[config.mk]
export PLATFORM = ihp-sg13g2
export DESIGN_NAME = seg7_capture
export DESIGN_NICKNAME = d
export VERILOG_FILES = /design/src/rtl/seg7_capture.sv
export SDC_FILE = /design/constraint.sdc
export NUM_CORES = 1
export LEC_CHECK = 0
export ABC_AREA = 0
export BUFFER_PORTS_ARGS = -buffer_cell sg13g2_buf_4
export CAP_MARGIN = 10
export CORE_ASPECT_RATIO = 0.5
export CORE_MARGIN = 20
export CORE_UTILIZATION = 54
export DETAILED_ROUTE_END_ITERATION = 16
export PLACE_DENSITY_LB_ADDON = 0.25
export SYNTH_ARGS = -nofsm -noshare
export SYNTH_HDL_FRONTEND = slang
export SYNTH_SLANG_ARGS = --single-unit
[constraint.sdc]
create_clock -name CLK -period 2.5 [get_ports CLK]
set_input_delay 0.125 -clock CLK [delete_from_list [all_inputs] [get_ports CLK]]
set_output_delay 0.125 -clock CLK [all_outputs]
set_load 0.03 [all_outputs]
[src/rtl/seg7_capture.sv]
// seg7_capture: readback monitor for a multiplexed, active-low 7-segment
// display bus. Samples segment and digit-select pins, waits for a stable
// window, then recovers each digit's hex value, dp state and valid/blank
// status. Illegal segment patterns and multi-digit selects set a sticky error.
module seg7_capture #(
   parameter int NDIG   = 4,
   parameter int STABLE = 3
) (
   input  logic                CLK,
   input  logic                nRST,
   input  logic [7:0]          nSEG,
   input  logic [NDIG-1:0]     nDIGSEL,
   input  logic                CLR,
   output logic [4*NDIG-1:0]   DOUT,
   output logic [NDIG-1:0]     DDOT,
   output logic [NDIG-1:0]     DVALID,
   output logic [NDIG-1:0]     DBLANK,
   output logic                UPD,
   output logic [2:0]          UIDX,
   output logic                ERR
);

   localparam int              SW       = NDIG + 8;
   localparam logic [3:0]      CNT_MAX  = 4'(STABLE);
   localparam logic [3:0]      CAP_AT   = 4'(STABLE - 2);
   localparam logic [NDIG-1:0] SEL_ONE  = NDIG'(1);
   localparam logic [6:0]      PAT_BLANK = 7'h7F;

   // Map a 7-bit active-low pattern (g..a) to {hit, value}; hit=0 if no hex glyph.
   function automatic logic [4:0] seg_decode(input logic [6:0] pat);
      logic [4:0] res;
      case (pat)
         7'h40:   res = {1'b1, 4'h0};
         7'h79:   res = {1'b1, 4'h1};
         7'h24:   res = {1'b1, 4'h2};
         7'h30:   res = {1'b1, 4'h3};
         7'h19:   res = {1'b1, 4'h4};
         7'h12:   res = {1'b1, 4'h5};
         7'h02:   res = {1'b1, 4'h6};
         7'h78:   res = {1'b1, 4'h7};
         7'h00:   res = {1'b1, 4'h8};
         7'h10:   res = {1'b1, 4'h9};
         7'h08:   res = {1'b1, 4'hA};
         7'h03:   res = {1'b1, 4'hB};
         7'h46:   res = {1'b1, 4'hC};
         7'h21:   res = {1'b1, 4'hD};
         7'h06:   res = {1'b1, 4'hE};
         7'h0E:   res = {1'b1, 4'hF};
         default: res = {1'b0, 4'h0};
      endcase
      return res;
   endfunction

   logic [SW-1:0]     samp_r;
   logic [SW-1:0]     prev_r;
   logic [3:0]        cnt_r;
   logic [3:0]        cnt_nxt_s;
   logic              cap_s;

   logic [NDIG-1:0]   sel_low_s;
   logic              any_sel_s;
   logic              one_sel_s;
   int                idx_s;
   logic [7:0]        seg_s;
   logic [4:0]        dec_s;

   logic [4*NDIG-1:0] dout_r,   dout_nxt_s;
   logic [NDIG-1:0]   ddot_r,   ddot_nxt_s;
   logic [NDIG-1:0]   dvalid_r, dvalid_nxt_s;
   logic [NDIG-1:0]   dblank_r, dblank_nxt_s;
   logic              upd_r,    upd_nxt_s;
   logic [2:0]        uidx_r,   uidx_nxt_s;
   logic              err_r,    err_nxt_s;

   // Stability counter: restart on any change of the sampled bus, else count up and saturate.
   always_comb begin
      cnt_nxt_s = cnt_r;
      if (samp_r != prev_r) begin
         cnt_nxt_s = 4'd0;
      end else if (cnt_r == CNT_MAX) begin
         cnt_nxt_s = cnt_r;
      end else begin
         cnt_nxt_s = cnt_r + 4'd1;
      end
      cap_s = (samp_r == prev_r) && (cnt_r == CAP_AT);
   end

   // Select legality and addressed-digit index from the stable sample.
   always_comb begin
      seg_s     = samp_r[SW-1:NDIG];
      sel_low_s = ~samp_r[NDIG-1:0];
      any_sel_s = |sel_low_s;
      one_sel_s = any_sel_s && ((sel_low_s & (sel_low_s - SEL_ONE)) == {NDIG{1'b0}});
      dec_s     = seg_decode(seg_s[6:0]);
      idx_s     = 0;
      for (int i = 0; i < NDIG; i++) begin
         if (sel_low_s[i]) begin
            idx_s = i;
         end else begin
            idx_s = idx_s;
         end
      end
   end

   // Next-state of the per-digit results, update strobe and sticky error.
   always_comb begin
      dout_nxt_s   = dout_r;
      ddot_nxt_s   = ddot_r;
      dblank_nxt_s = dblank_r;
      uidx_nxt_s   = uidx_r;
      upd_nxt_s    = 1'b0;
      if (CLR) begin
         err_nxt_s    = 1'b0;
         dvalid_nxt_s = {NDIG{1'b0}};
      end else begin
         err_nxt_s    = err_r;
         dvalid_nxt_s = dvalid_r;
      end
      if (cap_s) begin
         if (one_sel_s) begin
            upd_nxt_s          = 1'b1;
            uidx_nxt_s         = 3'(idx_s);
            ddot_nxt_s[idx_s]  = ~seg_s[7];
            if (dec_s[4]) begin
               dout_nxt_s[4*idx_s +: 4] = dec_s[3:0];
               dvalid_nxt_s[idx_s]      = 1'b1;
               dblank_nxt_s[idx_s]      = 1'b0;
            end else if (seg_s[6:0] == PAT_BLANK) begin
               dvalid_nxt_s[idx_s]      = 1'b0;
               dblank_nxt_s[idx_s]      = 1'b1;
            end else begin
               dvalid_nxt_s[idx_s]      = 1'b0;
               dblank_nxt_s[idx_s]      = 1'b0;
               err_nxt_s                = 1'b1;
            end
         end else if (any_sel_s) begin
            // Several digits driven at once: nothing trustworthy to record.
            err_nxt_s = 1'b1;
         end else begin
            // Idle bus between scans: nothing to capture.
            err_nxt_s = err_nxt_s;
         end
      end else begin
         upd_nxt_s = 1'b0;
      end
   end

   // Pin sampling, stability tracking and output registers.
   always_ff @(posedge CLK or negedge nRST) begin
      if (!nRST) begin
         samp_r   <= {SW{1'b1}};
         prev_r   <= {SW{1'b0}};
         cnt_r    <= 4'd0;
         dout_r   <= {(4*NDIG){1'b0}};
         ddot_r   <= {NDIG{1'b0}};
         dvalid_r <= {NDIG{1'b0}};
         dblank_r <= {NDIG{1'b0}};
         upd_r    <= 1'b0;
         uidx_r   <= 3'd0;
         err_r    <= 1'b0;
      end else begin
         samp_r   <= {nSEG, nDIGSEL};
         prev_r   <= samp_r;
         cnt_r    <= cnt_nxt_s;
         dout_r   <= dout_nxt_s;
         ddot_r   <= ddot_nxt_s;
         dvalid_r <= dvalid_nxt_s;
         dblank_r <= dblank_nxt_s;
         upd_r    <= upd_nxt_s;
         uidx_r   <= uidx_nxt_s;
         err_r    <= err_nxt_s;
      end
   end

   assign DOUT   = dout_r;
   assign DDOT   = ddot_r;
   assign DVALID = dvalid_r;
   assign DBLANK = dblank_r;
   assign UPD    = upd_r;
   assign UIDX   = uidx_r;
   assign ERR    = err_r;

endmodule

==> flow_summary.yaml, run 1 <==
setup_path:
  r2r_cells: 7
  r2r_start: "samp_r[2]"
  critPathLaunch: "samp_r[2]"
  r2r_setup_slack_ns: 0.68
  reg2reg_to: "DOUT[9]"
  endpoint_kind: "flip-flop"
  crit_end: "DOUT[9]"
  arrival_ns: 2.03
  worstPathRequired_ns: 2.71
  crit_fanout: 8
  crit_type: "reg -> reg"
  start_kind: "flip-flop"
power_and_ir_drop:
  intPower_mw: 1.83
  combinationalPowerShare_pct: 4.5
  power_frac_seq_pct: 60.8
  clock_power_share_pct: 34.7
  p_leak_nw: 210
  swShare_pct: 15.1
  powerDensity_nw_per_um2: 342
  irDropWorstVdd_mv: 3.94
  netSwitchingPower_mw: 0.327
sta:
  hold_viol_final: 0
  setup_ws_ns: 0.677
  drv_fanout: 1
  min_period_ns: 1.82
  tightestPinTransition_ns: 0.423
  grt_setup_unrepaired: "no"
  slew_violations: 0
  relSlewSlack_pct: 83.1
  finClkSkew_ns: 0.00489
  timing.hold.ws_ns: 0.0122
  finalSetupViolations: 0
  fmax_ghz: 0.548
  tns_ns: 0
  fin_crit_sh_pct: 72.9
cts:
  cts_buffers: 17
  cts.sinks: 60
  cts_tree: "done"
  cts_max_level: 4
  path_clk_slew_ns: 0.03
  clk_path_buf_depth: 2
  clock_latency_ns: 0.32
  cts_hold_buf: 12
  ctsResizeCount: 0
  root_buffer: "buf_4"
  cts_setup_buffers: 0
synthesis:
  synth_seq_cells: 60
  synth_seq_area_share_pct: 57.4
  syn_avg_cell_area_um2: 18.9
  synthCells: 271
  ys_warn_count: 1
  synth_fp_nets: 286
  syn_area_um2: 5120
  synth.distinct_cells: 32
floorplan:
  ios: 48
  die_area_um2: 19300
  nWellTaps: 0
  start_util_pct: 58.0
  die_x_um: 178
  rows: 17
  die_h_um: 109
  coreArea_um2: 8820
route:
  vias: 2111
  drt_first_pass_iters: 4
  drcViolationCount: 0
  route.antenna.remaining_nets: 0
  wl_um: 8960
  vias_per_cell: 5.98
  wl_per_cell_um: 25.4
  drt-initial-drc-count: 153
layout:
  post-route-util_pct: 71.6
  antenna_cells: 0
  drive_gt1_share_pct: 19.8
  nNetsFinal: 366
  area_delta_synth_final_pct: 23.4
run_status:
  status: "finished, violations left"
  violations: "fanout limit"
global_route:
  grt_pass1_vias: 2155
  grtUsageTotal_pct: 6.51
  overflow: 0
  grt_pass1_wl_um: 14100
  antenna_found_initial: 0
  grt_max_degree: 17
placement:
  numPortBuffers: 46
  hpwl_um: 6860
  gp_congestion: 0.503
  post-place-ws_ns: 0.680
flow_run:
  cap_violations: 0
hold_path:
  hold_class: "in -> async"
==> state kept, by name (all words and copies together) (netlist names) <==
signal,count
UIDX,2
DDOT,4
ERR,1
prev_r,12
DBLANK,4
DOUT,16
cnt_r,4
UPD,1
samp_r,12
DVALID,4
==> metal layers <==
metal	global-route usage (%)	part of all wire, %	up-vias	wire [µm]
Metal5	0	0.078	-	7
Metal4	0.0696	3.9	2	354
Metal3	11.5	47	69	4230
Metal2	14.8	49	939	4380
Metal1	-	-	1101	-
==> synth_stat cells <==
library cell | instances | share of area, %
a21o_1 | 5 | 1.2
a21oi_1 | 10 | 1.8
a221oi_1 | 2 | 0.57
a22oi_1 | 4 | 0.85
and2_1 | 9 | 1.6
and3_1 | 1 | 0.25
and4_1 | 3 | 0.85
buf_1 | 9 | 1.3
buf_2 | 2 | 0.35
buf_8 | 6 | 2.8
dfrbpq_1 | 60 | 57
inv_1 | 32 | 3.4
mux2_1 | 16 | 5.7
mux2_2 | 2 | 0.78
nand2_1 | 16 | 2.3
nand2b_1 | 4 | 0.71
nand3_1 | 6 | 1.1
nand3b_1 | 3 | 0.74
nand4_1 | 7 | 1.5
nor2_1 | 13 | 1.8
nor2b_1 | 6 | 1.1
nor2b_2 | 2 | 0.50
nor3_1 | 8 | 1.4
nor4_1 | 1 | 0.21
nor4_2 | 1 | 0.43
o21ai_1 | 19 | 3.4
or2_1 | 5 | 0.89
or2_2 | 1 | 0.21
or3_2 | 1 | 0.28
tielo | 1 | 0.14
xnor2_1 | 2 | 0.57
xor2_1 | 14 | 4.0
==> area by class of cell <==
cell class	count	area [µm²]
multi-input combinational	161	1770
tie	1	7.26
fill	369	2510
sequential	60	2940
clock buffer	17	392
timing repair buffer	78	1010
inverter	32	174
clock inverter	4	21.8
==> through the flow <==
stage / area, µm² / instances / power, mW
global route: 6310 / 353 / 2.22
detailed placement: 5700 / 320 / 1.41
global placement: 5700 / 320 / 1.41
CTS: 6310 / 353 / 2.18
finish: 6310 / 353 / 2.16
floorplan: 5120 / 271 / 1.38
==> worst min path at each step <==
stage | from | to | slack, ns | cells past startpoint
6_report | nRST | UIDX[0] | 0.01 | 1
5_1_grt | nRST | UPD | 0.0002 | 1
4_1_cts | nRST | UIDX[0] | 0.006 | 1
3_5_place_dp | nSEG[6] | samp_r[10] | 0.25 | 2
3_3_place_gp | nDIGSEL[3] | samp_r[3] | 0.25 | 2
2_1_floorplan | nDIGSEL[0] | samp_r[0] | 0.18 | 1
==> cells by family after synthesis <==
family,Yosys count,synth area share [%]
AOI/OAI and AO/OA,40,7.80
xor gates and xnor gates,16,4.54
buffers and inverters,49,7.80
DFF,60,57.4
muxes,18,6.45
other,1,0.142
and+or+nand+nor,87,15.8
==> cell usage in the layout (no fill, tap or decap), drive strengths merged, types with 3 or more instances in the layout <==
master | synthesis | final
buf | 17 | 83
inv | 32 | 36
nand2 | 16 | 16
o21ai | 19 | 19
nand2b | 4 | 4
nor3 | 8 | 8
and4 | 3 | 3
nor2 | 13 | 13
a21oi | 10 | 10
nand4 | 7 | 7
or2 | 6 | 6
a21o | 5 | 5
nand3b | 3 | 3
and2 | 9 | 9
a22oi | 4 | 4
nor2b | 8 | 8
dlygate4sd3 | 0 | 12
xor2 | 14 | 14
dfrbpq | 60 | 60
nand3 | 6 | 6
mux2 | 18 | 18
==> worst max-delay path, stage by stage, from the launching register on <==
cell and delay (ns):
dfrbpq_1 0.26, xor2_1 0.14, nand4_1 0.17, nor4_2 0.21
buf_1 0.19, nand4_1 0.34, nor2b_2 0.20, mux2_1 0.20
==> power groups by stage <==
| stage | Combinational (mW) | Sequential (mW) | Clock, mW |
|---|---|---|---|
| finish | 0.0979 | 1.31 | 0.750 |
| global route | 0.107 | 1.31 | 0.803 |
| CTS | 0.0978 | 1.31 | 0.768 |
| detailed placement | 0.0851 | 1.32 | 0 |
| global placement | 0.0830 | 1.32 | 0 |
| floorplan | 0.0533 | 1.32 | 0 |
Power figures use the tool's default switching activity.
==> run 2, diff against run 1 <==
Clock period 2.5 ns to 1.7 ns, I/O delays scaled along.
==> run 2 against run 1 <==
Effect of this change: the flow still finishes with violations (fanout limit); clock power rose by 48%; sequential share of layout area shrank 0.72 points; final area increased by 1.6%; core utilization increased by 1.1 points; sequential cell count did not move; fmax grew 15%; global-route usage rose by 0.37 points; first-iteration DRC count is 52% lower; total power grew 48%; highest routed layer is now Metal4.
==> flow_summary.yaml, run 2 (synthesis gave the netlist of run 1 again) <==
sta:
  drv_fanout: 1
  grt_setup_unrepaired: "no"
  finalSetupViolations: 0
  relSlewSlack_pct: 82.9
  finClkSkew_ns: 0.00410
  fin_crit_sh_pct: 93.4
  hold_viol_final: 0
  min_period_ns: 1.59
  tns_ns: 0
  tightestPinTransition_ns: 0.429
  slew_violations: 0
  fmax_ghz: 0.630
  setup_ws_ns: 0.113
floorplan:
  start_util_pct: 58.0
  die_h_um: 109
  rows: 17
  ios: 48
  die_x_um: 178
  coreArea_um2: 8820
  nWellTaps: 0
  die_area_um2: 19300
route:
  vias_per_cell: 6.07
  wl_per_cell_um: 25.9
  drt_first_pass_iters: 4
  drt-initial-drc-count: 73
  drcViolationCount: 0
  wl_um: 9420
  route.antenna.remaining_nets: 0
  vias: 2208
layout:
  antenna_cells: 0
  seqCellArea_um2: 2940
  nNetsFinal: 377
  area_delta_synth_final_pct: 25.4
  drive_gt1_share_pct: 19.5
  nFillCells: 361
  multi_input_area_um2: 1770
  layout_commonest_cell: "dfrbpq_1"
  largest_register_ffs: 16
  layout_common_cells: "dfrbpq_1, buf_4, inv_1"
cts:
  clock_latency_ns: 0.33
  cts_tree: "done"
  ctsResizeCount: 0
  cts_max_level: 4
  cts.sinks: 60
  root_buffer: "buf_4"
  path_clk_slew_ns: 0.03
  cts_buffers: 17
  clk_path_buf_depth: 2
placement:
  post-place-ws_ns: 0.103
  gp_congestion: 0.490
  numPortBuffers: 46
  hpwl_um: 7070
setup_path:
  r2r_start: "samp_r[8]"
  crit_fanout: 7
  start_kind: "flip-flop"
  endpoint_kind: "flip-flop"
  crit_type: "reg -> reg"
  worstPathRequired_ns: 1.91
  critPathLaunch: "samp_r[8]"
  arrival_ns: 1.80
global_route:
  grtUsageTotal_pct: 6.88
  antenna_found_initial: 0
  grt_pass1_vias: 2283
  grt_max_degree: 17
  overflow: 0
  grt_pass1_wl_um: 14700
power_and_ir_drop:
  power_mw: 3.19
  powerDensity_nw_per_um2: 498
  p_leak_nw: 208
  irDropWorstVdd_mv: 4.33
flow_run:
  cap_violations: 0
hold_path:
  hold_class: "in -> reg"
  hold_start: "nSEG[1]"
run_status:
  violations: "fanout limit"
  status: "finished, violations left"
==> run 2: cell count changes in the layout (fill, tap and decap cells not counted) <==
cell | previous run | this run
dlygate4sd3_1 | 12 | 14
buf_2 | 0 | 1
buf_1 | 20 | 28
==> run 2: final cells by class <==
class	count	area share [%]
clock buffers	17	6.11
flip-flops and latches	60	45.8
multi-input cells	161	27.6
clock inverters	4	0.339
inverters	32	2.72
tie cells	1	0.113
repair buffers	89	17.3
==> run 2: stage by stage <==
stage	cells	util [%]	hold slack, ns	cell area (µm²)
floorplan	271	-	0.136	5120
global route	364	72.7	0.209	6410
CTS	363	72.6	0.226	6400
detailed placement	328	65.3	0.207	5760
global placement	328	65.3	0.208	5760
finish	364	72.7	0.241	6410
==> run 2: worst paths after layout <==
check | endpoint | slack [ns] | cells after the start
max | DOUT[2] | 0.11 | 6
min | samp_r[5] | 0.24 | 3
max reg2reg | DOUT[2] | 0.11 | 6
min reg2reg | DDOT[2] | 0.29 | 2
max in group asynchronous | DOUT[9] | 0.87 | 4
min in group asynchronous | samp_r[1] | 0.32 | 2
==> run 2: worst max-delay path, stage by stage (launching register included) <==
cell	delay [ns]
dfrbpq_1	0.26
xor2_1	0.16
nand4_1	0.20
nor4_2	0.23
and4_1	0.24
and2_1	0.18
mux2_1	0.19
==> run 2: report_power, final <==
| group | internal, mW | switching, mW |
|---|---|---|
| sequential | 1.92 | 0.0143 |
| combinational | 0.0706 | 0.0809 |
| clock | 0.714 | 0.396 |
| total | 2.70 | 0.491 |
==> run 2: repair_timing <==
action / CTS / global route
hold buffers: 14 / 0
setup endpoints to repair: 0 / 9
setup buffers: 0 / 1
endpoints found under the hold margin: 17 / 0
==> run 2: per-layer routing <==
| layer | share of wire (%) | wire [µm] | GRT usage [%] |
|---|---|---|---|
| Metal5 | 0 | 0 | 0 |
| Metal4 | 3.1 | 295 | 0.0696 |
| Metal3 | 47 | 4400 | 11.3 |
| Metal2 | 50 | 4730 | 16.7 |
==> run 3, diff against run 2 <==
Settings changed: BUFFER_PORTS_ARGS -buffer_cell sg13g2_buf_4 to not set, DONT_BUFFER_PORTS set to 1, GPL_ROUTABILITY_DRIVEN set to 0.
==> run 3 against run 2 <==
Effect of this change: the run still ends with fanout limit unresolved; final area is 10% lower; worst setup slack worse by 0.0077 ns; first-iteration DRC count rose by 82%; register-to-register slack about the same; largest cell class unchanged.
==> flow_summary.yaml, run 3 (synthesis gave the netlist of run 1 again) <==
sta:
  setup_ws_ns: 0.105
  drv_fanout: 1
  tightestPinTransition_ns: 0.386
  tns_ns: 0
  timing.hold.ws_ns: 0.147
  min_period_ns: 1.59
  fmax_ghz: 0.627
  fin_crit_sh_pct: 93.8
  finClkSkew_ns: 0.0158
  relSlewSlack_pct: 84.6
  finalSetupViolations: 0
  hold_viol_final: 0
  slew_violations: 0
  grt_setup_unrepaired: "no"
setup_path:
  r2r_start: "samp_r[5]"
  arrival_ns: 1.81
  critPathLaunch: "samp_r[5]"
  r2r_setup_slack_ns: 0.11
  crit_fanout: 7
  worstPathRequired_ns: 1.91
  start_kind: "flip-flop"
  crit_type: "reg -> reg"
  endpoint_kind: "flip-flop"
route:
  vias_per_cell: 6.41
  drcViolationCount: 0
  wl_um: 8760
  drt_first_pass_iters: 4
  route.antenna.remaining_nets: 0
  vias: 2037
  wl_per_cell_um: 27.5
  drt-initial-drc-count: 133
run_status:
  violations: "fanout limit"
  status: "finished, violations left"
global_route:
  grtUsageTotal_pct: 6.32
  grt_pass1_wl_um: 13700
  antenna_found_initial: 0
  grt_max_degree: 61
  overflow: 0
  grt_pass1_vias: 2131
layout:
  antenna_cells: 0
  nNetsFinal: 331
  area_delta_synth_final_pct: 12.4
  largest_register_ffs: 16
  layout_commonest_cell: "dfrbpq_1"
  drive_gt1_share_pct: 8.18
  nFillCells: 430
  layout_common_cells: "dfrbpq_1, inv_1, buf_1"
cts:
  root_buffer: "buf_4"
  path_clk_slew_ns: 0.03
  cts_buffers: 17
  cts_max_level: 4
  clock_latency_ns: 0.34
  ctsResizeCount: 0
  cts_tree: "done"
  clk_path_buf_depth: 2
  cts.sinks: 60
floorplan:
  ios: 48
  die_area_um2: 19300
  die_h_um: 109
  coreArea_um2: 8820
  rows: 17
  die_x_um: 178
  nWellTaps: 0
  start_util_pct: 58.0
power_and_ir_drop:
  power_mw: 3.17
  powerDensity_nw_per_um2: 551
  p_leak_nw: 227
  irDropWorstVdd_mv: 2.85
placement:
  hpwl_um: 6170
  numPortBuffers: 0
  post-place-ws_ns: 0.0921
flow_run:
  cap_violations: 0
hold_path:
  hold_class: "in -> reg"
  hold_start: "nSEG[1]"
==> run 3: metal layers <==
layer	wire [µm]	global-route usage (%)
Metal2	4150	14.5
Metal3	4370	11.1
Metal4	236	0
Metal5	3	0
==> run 3: critical path, cell delays in order (launching register included) <==
cell and delay (ns):
dfrbpq_1 0.25, xor2_1 0.14, nand4_1 0.20, nor4_2 0.16, buf_2 0.14, nand4_1 0.20, nor2b_2 0.17, mux2_1 0.19
==> run 3: stage by stage <==
step | instance area (µm²) | std cells | utilization, %
finish | 5750 | 318 | 65.2
global route | 5750 | 318 | 65.2
CTS | 5660 | 306 | 64.1
detailed placement | 5020 | 271 | 56.8
global placement | 5020 | 271 | 56.8
floorplan | 5120 | 271 | -
==> run 3: area by class of cell <==
cell class | instances | area (µm²) | share of cell area (%)
inverter | 32 | 174 | 3.03
sequential | 60 | 2940 | 51.1
clock buffer | 17 | 392 | 6.81
timing repair buffer | 43 | 448 | 7.79
multi-input combinational | 161 | 1770 | 30.8
tie | 1 | 7.26 | 0.126
clock inverter | 4 | 21.8 | 0.378
==> run 3: worst paths after layout <==
kind,to,cells past startpoint
hold / removal,samp_r[5],2
setup reg to reg,DOUT[8],7
min in group asynchronous,samp_r[8],2
hold reg to reg,cnt_r[0],1
setup / recovery,DOUT[8],7
max in group asynchronous,DDOT[1],5
==> run 3: timing repair <==
| item | CTS | global route |
|---|---|---|
| hold buffers | 14 | 0 |
| setup buffers | 0 | 2 |
| endpoints found under the hold margin | 77 | 0 |
| endpoints found under the setup margin | 0 | 15 |
==> run 3: power by group <==
| part | total (mW) | switching, mW | internal (mW) |
|---|---|---|---|
| sequential | 1.93 | 0.0143 | 1.92 |
| combinational | 0.133 | 0.0761 | 0.0569 |
| clock | 1.11 | 0.392 | 0.715 |
